[src/rtl/slice_column_renderer_if.sv]
// Column draw request/handshake plus the VGA adapter pixel-write bus.
// Latency: none, wiring only.
// Backpressure: start is only honoured while ready=1; the pixel bus has no stall.
interface slice_column_renderer_if;
    // Request side: column sequencer to renderer
    logic       start;
    logic [7:0] column;
    logic [6:0] slice_size;
    logic       ready;
    logic       done;

    // Pixel side: renderer to VGA adapter
    logic [7:0] x;
    logic [6:0] y;
    logic [2:0] colour;
    logic       plot;

    // Renderer view
    modport slave (
        input  start,
        input  column,
        input  slice_size,
        output ready,
        output done,
        output x,
        output y,
        output colour,
        output plot
    );

    // Sequencer / adapter view
    modport master (
        output start,
        output column,
        output slice_size,
        input  ready,
        input  done,
        input  x,
        input  y,
        input  colour,
        input  plot
    );
endinterface

[src/rtl/slice_column_renderer.sv]
// Rasterises one screen column (ceiling / centred wall band / floor), one pixel per clock.
// Latency: first pixel one clock after the accepting edge, done 121 clocks after it, idle at 122.
// Backpressure: none on the pixel bus; start is ignored while busy (ready=0), nothing is queued.
module slice_column_renderer #(
    parameter int             SCREEN_W     = 160,
    parameter int             SCREEN_H     = 120,
    parameter logic [2:0]     CEIL_COLOUR  = 3'b001,
    parameter logic [2:0]     WALL_COLOUR  = 3'b111,
    parameter logic [2:0]     FLOOR_COLOUR = 3'b010
) (
    input  logic                    clock,
    input  logic                    resetn,
    slice_column_renderer_if.slave  bus
);

    localparam logic [1:0] S_IDLE  = 2'd0;
    localparam logic [1:0] S_SETUP = 2'd1;
    localparam logic [1:0] S_DRAW  = 2'd2;
    localparam logic [1:0] S_DONE  = 2'd3;

    localparam logic [7:0] SCREEN_W_8 = 8'(SCREEN_W);
    localparam logic [7:0] SCREEN_H_8 = 8'(SCREEN_H);

    logic [1:0] state_q,  state_d;
    logic [7:0] col_q,    col_d;
    logic [6:0] size_q,   size_d;
    logic [7:0] top_q,    top_d;
    logic [7:0] bottom_q, bottom_d;
    // Index of the next row to emit: row 0 leaves during setup, so DRAW starts at 1
    logic [6:0] row_q,    row_d;

    logic [7:0] x_q,      x_d;
    logic [6:0] y_q,      y_d;
    logic [2:0] colour_q, colour_d;
    logic       plot_q,   plot_d;
    logic       done_q,   done_d;

    logic [7:0] h_clamped;
    logic [7:0] top_c;
    logic [7:0] bottom_c;

    // Pixel colour for a row against the wall band [top, bottom)
    function automatic logic [2:0] band_colour(input logic [7:0] row,
                                               input logic [7:0] top,
                                               input logic [7:0] bottom);
        if (row < top) begin
            band_colour = CEIL_COLOUR;
        end else if (row < bottom) begin
            band_colour = WALL_COLOUR;
        end else begin
            band_colour = FLOOR_COLOUR;
        end
    endfunction

    // Wall band from the latched height: clamp to screen height, centre vertically
    always_comb begin
        h_clamped = {1'b0, size_q};
        if ({1'b0, size_q} > SCREEN_H_8) begin
            h_clamped = SCREEN_H_8;
        end
        top_c    = (SCREEN_H_8 - h_clamped) >> 1;
        bottom_c = top_c + h_clamped;
    end

    // Next-state, input latching and registered pixel outputs
    always_comb begin
        state_d  = state_q;
        col_d    = col_q;
        size_d   = size_q;
        top_d    = top_q;
        bottom_d = bottom_q;
        row_d    = row_q;
        x_d      = x_q;
        y_d      = y_q;
        colour_d = colour_q;
        plot_d   = 1'b0;
        done_d   = 1'b0;

        case (state_q)
            S_IDLE: begin
                if (bus.start) begin
                    col_d   = bus.column;
                    size_d  = bus.slice_size;
                    state_d = S_SETUP;
                end
            end

            S_SETUP: begin
                // Band is registered for DRAW, but row 0 must leave on this
                // same edge, so it is coloured from the combinational band.
                top_d    = top_c;
                bottom_d = bottom_c;
                x_d      = col_q;
                y_d      = 7'd0;
                colour_d = band_colour(8'd0, top_c, bottom_c);
                plot_d   = (col_q < SCREEN_W_8);
                row_d    = 7'd1;
                state_d  = S_DRAW;
            end

            S_DRAW: begin
                if ({1'b0, row_q} == SCREEN_H_8) begin
                    // Last row already left on the previous edge
                    done_d  = 1'b1;
                    row_d   = 7'd0;
                    state_d = S_DONE;
                end else begin
                    x_d      = col_q;
                    y_d      = row_q;
                    colour_d = band_colour({1'b0, row_q}, top_q, bottom_q);
                    plot_d   = (col_q < SCREEN_W_8);
                    row_d    = row_q + 7'd1;
                end
            end

            S_DONE: begin
                state_d = S_IDLE;
            end

            default: begin
                state_d = S_IDLE;
            end
        endcase
    end

    // State and output registers; reset abandons any draw immediately
    always_ff @(posedge clock or negedge resetn) begin
        if (!resetn) begin
            state_q  <= S_IDLE;
            col_q    <= 8'd0;
            size_q   <= 7'd0;
            top_q    <= 8'd0;
            bottom_q <= 8'd0;
            row_q    <= 7'd0;
            x_q      <= 8'd0;
            y_q      <= 7'd0;
            colour_q <= 3'd0;
            plot_q   <= 1'b0;
            done_q   <= 1'b0;
        end else begin
            state_q  <= state_d;
            col_q    <= col_d;
            size_q   <= size_d;
            top_q    <= top_d;
            bottom_q <= bottom_d;
            row_q    <= row_d;
            x_q      <= x_d;
            y_q      <= y_d;
            colour_q <= colour_d;
            plot_q   <= plot_d;
            done_q   <= done_d;
        end
    end

    assign bus.ready  = (state_q == S_IDLE);
    assign bus.done   = done_q;
    assign bus.x      = x_q;
    assign bus.y      = y_q;
    assign bus.colour = colour_q;
    assign bus.plot   = plot_q;

endmodule
[src/flat_wrapper.sv]
// flat-port wrapper written by rule: the top's interface ports become plain ports
module slice_column_renderer_flat 
#(
    parameter int             SCREEN_W     = 160,
    parameter int             SCREEN_H     = 120,
    parameter logic [2:0]     CEIL_COLOUR  = 3'b001,
    parameter logic [2:0]     WALL_COLOUR  = 3'b111,
    parameter logic [2:0]     FLOOR_COLOUR = 3'b010
)
  (clock, resetn, bus_start, bus_column, bus_slice_size, bus_ready, bus_done, bus_x, bus_y, bus_colour, bus_plot);
  slice_column_renderer_if bus_i ();
  input  logic clock;
  input  logic resetn;
  input wire logic [$bits(bus_i.start)-1:0] bus_start;
  input wire logic [$bits(bus_i.column)-1:0] bus_column;
  input wire logic [$bits(bus_i.slice_size)-1:0] bus_slice_size;
  output wire logic [$bits(bus_i.ready)-1:0] bus_ready;
  output wire logic [$bits(bus_i.done)-1:0] bus_done;
  output wire logic [$bits(bus_i.x)-1:0] bus_x;
  output wire logic [$bits(bus_i.y)-1:0] bus_y;
  output wire logic [$bits(bus_i.colour)-1:0] bus_colour;
  output wire logic [$bits(bus_i.plot)-1:0] bus_plot;
  assign bus_i.start = bus_start;
  assign bus_i.column = bus_column;
  assign bus_i.slice_size = bus_slice_size;
  assign bus_ready = bus_i.ready;
  assign bus_done = bus_i.done;
  assign bus_x = bus_i.x;
  assign bus_y = bus_i.y;
  assign bus_colour = bus_i.colour;
  assign bus_plot = bus_i.plot;
  slice_column_renderer #(.SCREEN_W(SCREEN_W), .SCREEN_H(SCREEN_H), .CEIL_COLOUR(CEIL_COLOUR), .WALL_COLOUR(WALL_COLOUR), .FLOOR_COLOUR(FLOOR_COLOUR)) u_core (.clock(clock), .resetn(resetn), .bus(bus_i));
endmodule
[config.mk]
export PLATFORM = ihp-sg13g2
export DESIGN_NAME = slice_column_renderer_flat
export DESIGN_NICKNAME = d
export VERILOG_FILES = /design/src/rtl/slice_column_renderer_if.sv /design/src/rtl/slice_column_renderer.sv /design/src/flat_wrapper.sv
export SDC_FILE = /design/constraint.sdc
export NUM_CORES = 1
export LEC_CHECK = 0
export BUFFER_PORTS_ARGS = -buffer_cell sg13g2_buf_1
export CORE_ASPECT_RATIO = 2
export CORE_MARGIN = 20
export CORE_UTILIZATION = 55
export CTS_BUF_LIST = sg13g2_buf_8
export DETAILED_ROUTE_END_ITERATION = 6
export GPL_ROUTABILITY_DRIVEN = 0
export PLACE_DENSITY = 0.85
export SYNTH_ARGS = -nofsm -noshare
export SYNTH_HDL_FRONTEND = slang
export SYNTH_SLANG_ARGS = --single-unit
[constraint.sdc]
create_clock -name clock -period 3.2 [get_ports clock]
set_input_delay 0 -clock clock [delete_from_list [all_inputs] [get_ports clock]]
set_output_delay 0 -clock clock [all_outputs]
set_load 0.01 [all_outputs]
* Word level (Yosys, flattened, before mapping)
Index checks and enable logic that the tools add are counted.
Operators by class: add/subtract/negate cells 3, magnitude comparators 6, equality and inequality tests 7, mux-type cells 20, reduce and logical (&&, ||, !) cells 5
Operators by type and width (number):
- one-hot mux 7 bit (2 select lines) | 2
- two-way mux 7 bit | 3
- one-hot mux 8 bit (2 select lines) | 1
- two-way mux 3 bit | 5
- adder 7 x 8 -> 8 bit | 1
- < comparator 1 x 8 -> 1 bit, first input constant | 1
- < comparator 7 x 8 -> 1 bit | 1
- < comparator 8 bit, second input constant | 1
- two-way mux 8 bit | 1
- one-hot mux 2 bit (4 select lines) | 1
- subtractor 7 x 7 -> 8 bit, first input constant | 1
- adder 7 x 1 -> 7 bit, second input constant | 1
- == test 7 bit, second input constant | 1
- greater-than comparator 7 bit, second input constant | 1
- < comparator 1 x 7 -> 1 bit, first input constant | 1
- < comparator 7 bit | 1
- one-hot mux 3 bit (2 select lines) | 1
- AND reduction 2 bit | 3
- == test 2 bit, second input constant | 2
- two-way mux 2 bit | 2
- inequality test 2 bit, second input constant | 2
- two-way mux 1 bit | 3
- == test 2 x 1 -> 1 bit, second input constant | 1
- logical NOT 2 bit | 1
- other kinds (3) | 3
Word-level totals: register bits 59, input port bits 18, output and inout bits 21, word-level logic and storage cells 52

* Depth between registers and ports, before layout
Gate-level depths: netlist of run 1.
depth in word-level cells 8, depth in mapped cells 8

* Worst setup path after synthesis of run 1
Ideal clock, no wire load.
path type register -> register, start register u_core.row_q[4], end register u_core.x_q[5] (netlist: u_core.bus.x[5]), setup time 122 ps, arrival 944 ps, required time 3078 ps, slack 2134 ps, stages on the path, launching flop included 7, cells stage by stage dfrbpq_1 nand4_1 or4_1 buf_4 and2_1 nor2_2 mux2_1
On the way: word-level cells in the longest chain between the ends 3
RTL lines:
- from (decl) | RTL line slice_column_renderer.sv:30 | logic [6:0] row_q, row_d;
- from (signal assigned) | RTL line slice_column_renderer.sv:146 | row_q <= row_d;
- == test 7 bit | RTL line slice_column_renderer.sv:102 | if ({1'b0, row_q} == SCREEN_H_8) begin
- inequality test 2 bit (no line)
- AND reduction 2 bit (no line)
- to (signal assigned) | RTL line slice_column_renderer.sv:135 | x_q <= 8'd0;
- to (signal assigned) | RTL line slice_column_renderer.sv:147 | x_q <= x_d;
- to (decl) | RTL line slice_column_renderer.sv:32 | logic [7:0] x_q, x_d;
Every way passes these cells. A chain may end at the register's enable or synchronous reset.

* Final worst setup path of run 1
start register u_core.row_q[4], end register u_core.y_q[6] (netlist: u_core.bus.y[6])
On the way: word-level cells in the longest chain between the ends 3
RTL lines:
- == test 7 bit | RTL line slice_column_renderer.sv:102
- inequality test 2 bit (no line)
- AND reduction 2 bit (no line)
- to (signal assigned) | RTL line slice_column_renderer.sv:148 | y_q <= y_d;
- to (decl) | RTL line slice_column_renderer.sv:33 | logic [6:0] y_q, y_d;
Every way passes these cells.

==> reports/results.txt, run 1 <==
status: complete, but fails checks
failing checks: fanout limit
RR Endpoint: u_core.bus.y[6]$_DFFE_PN0P_
initial drt markers: 137
Die ar.: 0.01859 mm^2
Metal3 WL: 3075 um
Post-Syn Area per Cell: 18.53 um^2
Syn-to-layout area delta: 20.40%
# DRC: 0
final worst path period share: 0.4326
register area share after synthesis: 0.5667
LEAKAGE: 206.2 nW
largest net degree at the start of global routing: 17
Metal4 Wirelength: 738 um
CTS tree: done
Hold WC Path Type: in2async
CP dominant cell by count: buf_1
Max-Cap Viols: 0
gr ovfl total: 0
r2r setup slk: 1.82 ns
tap cells: 0
depth of the CTS H-tree: 4
Period minus WS final: 1.384 ns
Crit. End Element: flip-flop
Chip Width: 106.9 um
Root Driver: buf_8
clk sinks: 57
max-slew violations: 0
hold slack: 0.01405 ns
Max Used Layer: Metal5
leading cell type in the layout, fill and taps excluded: buf_1
pre-CTS setup slack: 1.840 ns
drt pass-1 iters: 4
slowest stage cell, crit path: or4_1
clk slew on worst S/H paths: 0.03 ns
largest family of logic cells by synthesized area: simple AND/OR/NAND/NOR gates
antenna diode count: 0
Starting Density: 0.5747
CP Launch Point: u_core.row_q[4]$_DFFE_PN0P_
Final setup viols: 0
xor/xnor cell area share of the yosys netlist: 0.008837
PortBufs: 38
CP Cell Sequence: nand4_1 > or4_1 > nand2_2 > buf_1 > buf_1 > nand3_1 > o21ai_1
Max VDD drop: 8.271 mV
Worst Setup EP: u_core.bus.y[6]$_DFFE_PN0P_
simple-gate area share of the yosys netlist: 0.1616
Final Hold Vio Count: 0
Register-to-Register Path Depth: 7
synthesized area: 0.004928 mm^2
synthesized net count: 284
Clock Tree Buf Depth: 2
Critical Path RT: 3.29 ns
Synth Flop Type: dfrbpq_1
core area: 0.008575 mm^2
initial antenna violation count: 0
DRT Metal2 WL: 5223 um
hold_buf cts: 16
postcts setup bufs: 0
WL final: 9065 um
boundary pin count: 39
Setup Skew: 0.004457 ns
final-stage net count: 367
Reg-to-Reg Start: u_core.row_q[4]$_DFFE_PN0P_
CP peak stage delay: 0.27 ns
Synth warnings: 1
routed via count: 2263
Num CTS Buffers: 17
std cell rows: 34
Post-DRT Antenna Nets: 0
actual slew at the worst max-slew pin: 0.3858 ns
Max Freq: 722.4 MHz
mux contribution to synthesized area: 0.09205
Compound-Gate Fraction of Synth Area: 0.1274
most frequent cells in the layout: buf_1, dfrbpq_1, o21ai_1
detailed-placement wirelength estimate: 6450 um
synthesized instance count: 266
Routed WL per cell: 25.61 um
CP Class: reg2reg
vias in the first global route: 2163
first-pass GRT wire length: 14290 um
Yosys cell types: 30
Fin Setup TNS: 0 ns
CTS resizes: 0
max-fanout violation count: 1
unrepaired setup endpoints after global routing: false
cell area power density: 263.0 mW/mm^2
die height: 173.9 um
GR Util All Layers: 0.07191
share of cells above drive strength 1: 0.06780
crit start category: flip-flop
arrival time worst endpoint: 1.47 ns
Crit Path Max Fanout: 8
Synth Register Bits: 57
vias per inst: 6.393
Clock Latency Late Sink: 0.22 ns
Max-slew headroom: 0.8461
Power, Total: 0.001560 W
setup slack after layout: 1.816 ns
critical path, delay by kind of cell, from the launching register on:
family,cells,cell delay [ns]
DFF,1,0.26
and+or+nand+nor,4,0.58
AOI/OAI and AO/OA,1,0.05
buffers and inverters,2,0.36
state kept, by name, indices dropped and copies added (netlist names), 2 cells and up:
register / count
u_core.state_q: 2
u_core.col_q: 8
u_core.size_q: 7
u_core.bus.x: 8
u_core.bus.y: 7
u_core.row_q: 7
u_core.bottom_q: 7
u_core.bus.colour: 3
u_core.top_q: 6
synth_stat cells, types with 2 or more instances:
| cell | number | area [um^2] |
|---|---|---|
| nand3_1 | 16 | 145.2 |
| nor2b_1 | 9 | 81.65 |
| o21ai_1 | 42 | 381.0 |
| mux2_1 | 25 | 453.6 |
| nor2_1 | 9 | 65.32 |
| nand3b_1 | 3 | 38.10 |
| a21o_1 | 5 | 63.50 |
| a221oi_1 | 2 | 29.03 |
| nand2b_1 | 9 | 81.65 |
| nand4_1 | 4 | 43.55 |
| a21oi_1 | 11 | 99.79 |
| xor2_1 | 2 | 29.03 |
| buf_4 | 3 | 43.55 |
| buf_2 | 3 | 27.22 |
| nor3_1 | 5 | 45.36 |
| nand2_2 | 3 | 32.66 |
| inv_1 | 14 | 76.20 |
| buf_1 | 5 | 36.29 |
| a22oi_1 | 5 | 54.24 |
| dfrbpq_1 | 57 | 2792 |
| nand2_1 | 19 | 137.9 |
| nor2_2 | 2 | 21.77 |
| and2_1 | 6 | 54.43 |
metrics by stage:
stage / util / instances / instance area (um^2)
finish: 0.6919 / 354 / 5933
detailed placement: 0.6102 / 314 / 5233
floorplan: - / 266 / 4928
global route: 0.6919 / 354 / 5933
global placement: 0.6102 / 314 / 5233
CTS: 0.6919 / 354 / 5933
cell families after synthesis:
group	count (synthesis)
AO/OA/AOI/OAI	65
XOR/XNOR	3
buffers and inverters	27
flip-flops	57
multiplexers	25
AND/OR/NAND/NOR	89
report_power, final:
group	switching (W)	internal (W)	total [W]
clock	0.000205	0.000391	0.000597
sequential	0	0.000936	0.000936
combinational	0.0000125	0.0000150	0.0000275
total	0.000218	0.00134	0.00156
per-layer routing:
layer	global-route usage	up-vias
Metal5	0	-
Metal4	0.001763	5
Metal3	0.08739	93
Metal2	0.2111	1026
Metal1	-	1139
area by class of cell:
class | count | area [um^2]
Clock buffer | 17 | 401.0
Timing Repair Buffer | 76 | 696.7
Multi-Input combinational cell | 182 | 1921
Inverter | 15 | 83.46
Sequential cell | 57 | 2792
Fill cell | 393 | 2642
Clock inverter | 7 | 38.10
worst min-delay path by stage:
stage / startpoint / depth (start not counted) / endpoint / slack [ns]
after floorplan: resetn / 0 / u_core.bottom_q[0]$_DFFE_PN0P_ / 0.1
after global placement: bus_column[1] / 2 / u_core.col_q[1]$_DFFE_PN0P_ / 0.19
after detailed placement: bus_start / 3 / u_core.state_q[0]$_DFFE_PN0P_ / 0.19
after CTS: resetn / 1 / u_core.bottom_q[0]$_DFFE_PN0P_ / 0.009
after global routing: resetn / 1 / u_core.bottom_q[0]$_DFFE_PN0P_ / 0.01
final: resetn / 1 / u_core.bottom_q[0]$_DFFE_PN0P_ / 0.01
Note: power is estimated with default switching activity, not from simulation.
==> inputs of run 2 (changes only) <==
- clock period: 3.2 -> 1.4 ns (I/O delays scaled with it)
==> run 2 against run 1 <==
Compared with the run above: the flow still finishes with violations (fanout limit); first-iteration DRC count decreased by 11%; critical path type unchanged; highest routed layer unchanged; routed wire length increased by 1.6%; via count about the same; register-to-register slack got worse by 1.7 ns.
==> reports/results.txt, run 2 (synthesis results as in run 1) <==
most frequent cells in the layout: buf_1, dfrbpq_1, o21ai_1
Critical Path RT: 1.50 ns (-1.79 ns)
Root Driver: buf_8
final worst path period share: 0.9007 (+0.4681)
Fin Setup TNS: 0 ns (unchanged)
leading cell type in the layout, fill and taps excluded: buf_1
Starting Density: 0.5747 (unchanged)
Chip Width: 106.9 um (unchanged)
Hold WC Path Type: in2async
Period minus WS final: 1.261 ns (-0.1234 ns)
depth of the CTS H-tree: 4 (unchanged)
die height: 173.9 um (unchanged)
share of cells above drive strength 1: 0.07521 (+0.007412)
crit start category: flip-flop
actual slew at the worst max-slew pin: 0.2641 ns (-0.1217 ns)
Setup Skew: 0.004529 ns (+0.00007212 ns)
tap cells: 0 (unchanged)
Die ar.: 0.01859 mm^2 (unchanged)
LEAKAGE: 207.6 nW (+0.66%)
failing checks: fanout limit
first-pass GRT wire length: 14330 um (+0.25%)
Post-DRT Antenna Nets: 0 (unchanged)
Crit. End Element: flip-flop
Final Hold Vio Count: 0 (unchanged)
Reg area: 0.002792 mm^2 (unchanged)
PortBufs: 38 (unchanged)
initial drt markers: 122 (-11%)
largest net degree at the start of global routing: 17 (unchanged)
GR Util All Layers: 0.07326 (+0.001349)
Syn-to-layout area delta: 21.17%
Crit Path Max Fanout: 8 (unchanged)
clk slew on worst S/H paths: 0.03 ns (about the same)
boundary pin count: 39 (unchanged)
CTS tree: done
Clock Tree Buf Depth: 2 (unchanged)
post-route insts no fill: 359 (+1.4%)
area of the multi-input gates: 0.001921 mm^2 (unchanged)
vias per inst: 6.306 (-1.3%)
Max-slew headroom: 0.8947 (+0.04854)
unrepaired setup endpoints after global routing: false
core area: 0.008575 mm^2 (unchanged)
postcts setup bufs: 0 (unchanged)
vias in the first global route: 2150 (-0.60%)
initial antenna violation count: 0 (unchanged)
status: complete, but fails checks
Max-Cap Viols: 0 (unchanged)
Max Freq: 793.0 MHz (+9.8%)
Clock Latency Late Sink: 0.22 ns (about the same)
final-stage net count: 372 (+1.4%)
cell area power density: 597.5 mW/mm^2 (+130%)
std cell rows: 34 (unchanged)
Cells after DPL: 320 (+1.9%)
arrival time worst endpoint: 1.36 ns (-0.11 ns)
antenna diode count: 0 (unchanged)
clk sinks: 57 (unchanged)
routed via count: 2264 (+0.044%)
drt pass-1 iters: 4 (unchanged)
max-slew violations: 0 (unchanged)
CP Class: reg2reg
max-fanout violation count: 1 (unchanged)
Max VDD drop: 6.674 mV (-19%)
WL final: 9210 um (+1.6%)
# DRC: 0 (unchanged)
detailed-placement wirelength estimate: 6895 um (+6.9%)
r2r setup slk: 0.14 ns (-1.68 ns)
fill count: 382 (-2.8%)
Routed WL per cell: 25.65 um (+0.18%)
gr ovfl total: 0 (unchanged)
Final setup viols: 0 (unchanged)
Num CTS Buffers: 17 (unchanged)
## run 2: through the flow
stage          total power [W]  cell area, um^2  hold WS, ns  utilization  worst slack [ns]
2_1_floorplan         0.002159             4928      0.09701            -            0.3340
4_1_cts               0.003588             5971      0.01855       0.6964            0.1553
6_report              0.003568             5971      0.02199       0.6964            0.1390
3_3_place_gp          0.002193             5287       0.1898       0.6166            0.2055
5_1_grt               0.003667             5971      0.01696       0.6964           0.06162
3_5_place_dp          0.002194             5287       0.1915       0.6166            0.1533
## run 2: layout make-up
type                    instances  share of cell area
clock buffers                  17             0.06715
clock inverters                 7            0.006381
inverters                      15             0.01398
multi-input cells             182              0.3218
flip-flops and latches         57              0.4676
repair buffers                 81              0.1231
## run 2: critical path, stage by stage, from the launching register on
cell and delay, ns:
dfrbpq_1 0.25, nand4_1 0.15, or4_1 0.26, nand2_2 0.09, nand2_2 0.11, buf_4 0.13, mux2_1 0.14
## run 2: power breakdown
part | internal, W | switching, W
registers | 0.00214 | 0
logic | 0.0000338 | 0.0000289
clock network | 0.000895 | 0.000470
total | 0.00307 | 0.000499
## run 2: worst paths after layout
path,from,depth (start not counted),to
max,u_core.row_q[4]$_DFFE_PN0P_,6,u_core.bus.x[4]$_DFFE_PN0P_
min,resetn,1,u_core.col_q[7]$_DFFE_PN0P_
max reg2reg,u_core.row_q[4]$_DFFE_PN0P_,6,u_core.bus.x[4]$_DFFE_PN0P_
min reg2reg,u_core.bus.y[5]$_DFFE_PN0P_,2,u_core.bus.y[5]$_DFFE_PN0P_
max in group asynchronous,resetn,3,u_core.size_q[6]$_DFFE_PN0P_
min in group clock,bus_start,4,u_core.state_q[0]$_DFFE_PN0P_
## run 2: timing repair
item                       4_1_cts  5_1_grt
resized for setup                0        0
setup endpoints to repair        0        0
hold buffers                    15        0
hold endpoints to repair        15        0
## run 2: per-layer routing
layer	wire length (um)	track usage
Metal2	5372	0.2134
Metal3	3025	0.08941
Metal4	804	0.003023
Metal5	8	0
==> inputs of run 3 (changes only) <==
==> constraint.sdc (replaced) <==
create_clock -name clock -period 1.29 [get_ports clock]
set_input_delay 0.0645 -clock clock [delete_from_list [all_inputs] [get_ports clock]]
set_output_delay 0.0645 -clock clock [all_outputs]
set_load 0.01 [all_outputs]
==> run 3 against run 2 <==
Compared with the run above: the flow still finishes with violations (fanout limit); core utilization is 2.0 points lower; sequential power is 8% higher; sequential share of layout area is 1.4 points higher; routed wire length is 4.2% lower; clock-buffer cell count stayed put; power is 7.7% higher; worst hold slack better by 0.0089 ns.
==> reports/results.txt, run 3 (synthesis results as in run 1) <==
status: complete, but fails checks
failing checks: fanout limit
Final setup viols: 0 (unchanged)
share of cells above drive strength 1: 0.08807 (+0.01286)
Chip Width: 106.9 um (unchanged)
tap cells: 0 (unchanged)
Clock Latency Late Sink: 0.22 ns (about the same)
CP Cell Sequence: nand4_1 > or4_1 > nand2_2 > buf_1 > buf_1 > o21ai_1
cell area power density: 662.3 mW/mm^2 (+11%)
initial drt markers: 198 (+62%)
Setup Skew: 0.004283 ns (-0.0002465 ns)
Worst path top cell family by delay: simple AND/OR/NAND/NOR gates
PortBufs: 38 (unchanged)
unrepaired setup endpoints after global routing: false
depth of the CTS H-tree: 4 (unchanged)
vias in the first global route: 2034 (-5.4%)
GR Util All Layers: 0.06967 (-0.003599)
hold slack: 0.03088 ns (+0.008888 ns)
Buffers & Inverters on Critical Path: 2 (+1)
Root Driver: buf_8
postcts setup bufs: 0 (unchanged)
max-slew violations: 0 (unchanged)
clk sinks: 57 (unchanged)
die height: 173.9 um (unchanged)
CP peak stage delay: 0.24 ns (-0.02 ns)
core area: 0.008575 mm^2 (unchanged)
Max-Cap Viols: 0 (unchanged)
# DRC: 0 (unchanged)
Max VDD drop: 8.611 mV (+29%)
Core Util, Final: 0.6765 (-0.01989)
clk slew on worst S/H paths: 0.03 ns (about the same)
leading cell type in the layout, fill and taps excluded: buf_1
Crit Path Max Fanout: 8 (unchanged)
Post-DRT Antenna Nets: 0 (unchanged)
Max Used Layer: Metal4
Syn-to-layout area delta: 17.71%
vias per inst: 6.202 (-1.7%)
Die ar.: 0.01859 mm^2 (unchanged)
final-stage net count: 365 (-1.9%)
Final Hold Vio Count: 0 (unchanged)
final instance area: 0.005801 mm^2 (-2.9%)
routed via count: 2183 (-3.6%)
Period minus WS final: 1.200 ns (-0.06047 ns)
DRT Metal2 WL: 5300 um (-1.3%)
Metal4 Wirelength: 598 um (-26%)
detailed-placement wirelength estimate: 7045 um (+2.2%)
Max-slew headroom: 0.9111 (+0.01640)
initial antenna violation count: 0 (unchanged)
Hold WC Path Type: in2reg
std cell rows: 34 (unchanged)
final worst path period share: 0.9306 (+0.02993)
gr ovfl total: 0 (unchanged)
max-fanout violation count: 1 (unchanged)
Routed WL per cell: 25.06 um (-2.3%)
CTS resizes: 0 (unchanged)
Max Freq: 833.0 MHz (+5.0%)
first-pass GRT wire length: 13590 um (-5.2%)
Metal3 WL: 2923 um (-3.4%)
Cells after DPL: 328 (+2.5%)
most frequent cells in the layout: buf_1, dfrbpq_1, o21ai_1
boundary pin count: 39 (unchanged)
Num CTS Buffers: 17 (unchanged)
Critical Path RT: 1.39 ns (-0.11 ns)
post-route insts no fill: 352 (-1.9%)
Crit. End Element: flip-flop
Clock Tree Buf Depth: 2 (unchanged)
hold_buf cts: 0 (-15)
CP Class: reg2reg
antenna diode count: 0 (unchanged)
CTS tree: done
drt pass-1 iters: 4 (unchanged)
WL final: 8821 um (-4.2%)
Fin Setup TNS: 0 ns (unchanged)
slowest stage cell, crit path: dfrbpq_1
crit start category: flip-flop
actual slew at the worst max-slew pin: 0.2230 ns (-0.04111 ns)
largest net degree at the start of global routing: 17 (unchanged)
LEAKAGE: 211.8 nW (+2.0%)
arrival time worst endpoint: 1.30 ns (-0.06 ns)
CP dominant cell by count: buf_1
Placed Area: 0.005362 mm^2 (+1.4%)
Starting Density: 0.5747 (unchanged)
-- run 3: cell count changes in the layout (fill, tap and decap cells not counted) --
cell / previous run / this run
dlygate4sd3_1: 15 / 0
buf_1: 63 / 67
buf_2: 2 / 6
buf_4: 1 / 0
buf_8: 17 / 18
-- run 3: area by class of cell --
type / count / area (um^2)
Clock inverter: 7 / 38.10
Multi-Input combinational cell: 182 / 1921
Timing Repair Buffer: 74 / 564.3
Sequential cell: 57 / 2792
Inverter: 15 / 83.46
Clock buffer: 17 / 401.0
Fill cell: 400 / 2774
-- run 3: worst reg2reg max path, stage delays in order (launching register included) --
cell,delay (ns)
dfrbpq_1,0.24
nand4_1,0.16
or4_1,0.23
nand2_2,0.08
buf_1,0.17
buf_1,0.14
o21ai_1,0.07
-- run 3: routing by layer --
layer,GRT usage,vias to the layer above
Metal5,0,-
Metal4,0.001763,0
Metal3,0.08055,90
Metal2,0.2096,950
Metal1,-,1143
-- run 3: stage by stage --
step / worst slack, ns / total power (W)
after CTS: 0.1059 / 0.003869
after detailed placement: 0.1235 / 0.002383
final: 0.08951 / 0.003842
after floorplan: 0.2240 / 0.002343
after global placement: 0.1691 / 0.002382
after global routing: 0.01935 / 0.003944
-- run 3: path summary, 6_finish.rpt --
check	start	end	slack, ns	cells past startpoint
setup / recovery	u_core.row_q[5]$_DFFE_PN0P_	u_core.bus.y[5]$_DFFE_PN0P_	0.09	6
setup reg to reg	u_core.row_q[5]$_DFFE_PN0P_	u_core.bus.y[5]$_DFFE_PN0P_	0.09	6
hold / removal	bus_column[4]	u_core.col_q[4]$_DFFE_PN0P_	0.03	2
max in group asynchronous	resetn	u_core.state_q[0]$_DFFE_PN0P_	0.75	3
min in group asynchronous	resetn	u_core.size_q[6]$_DFFE_PN0P_	0.18	1
hold reg to reg	u_core.bus.y[3]$_DFFE_PN0P_	u_core.bus.y[3]$_DFFE_PN0P_	0.29	2
-- run 3: where the power goes --
group | switching (W) | internal [W] | total [W]
Combinational | 0.0000274 | 0.0000145 | 0.0000419
Sequential | 0 | 0.00232 | 0.00232
Clock | 0.000506 | 0.000971 | 0.00148
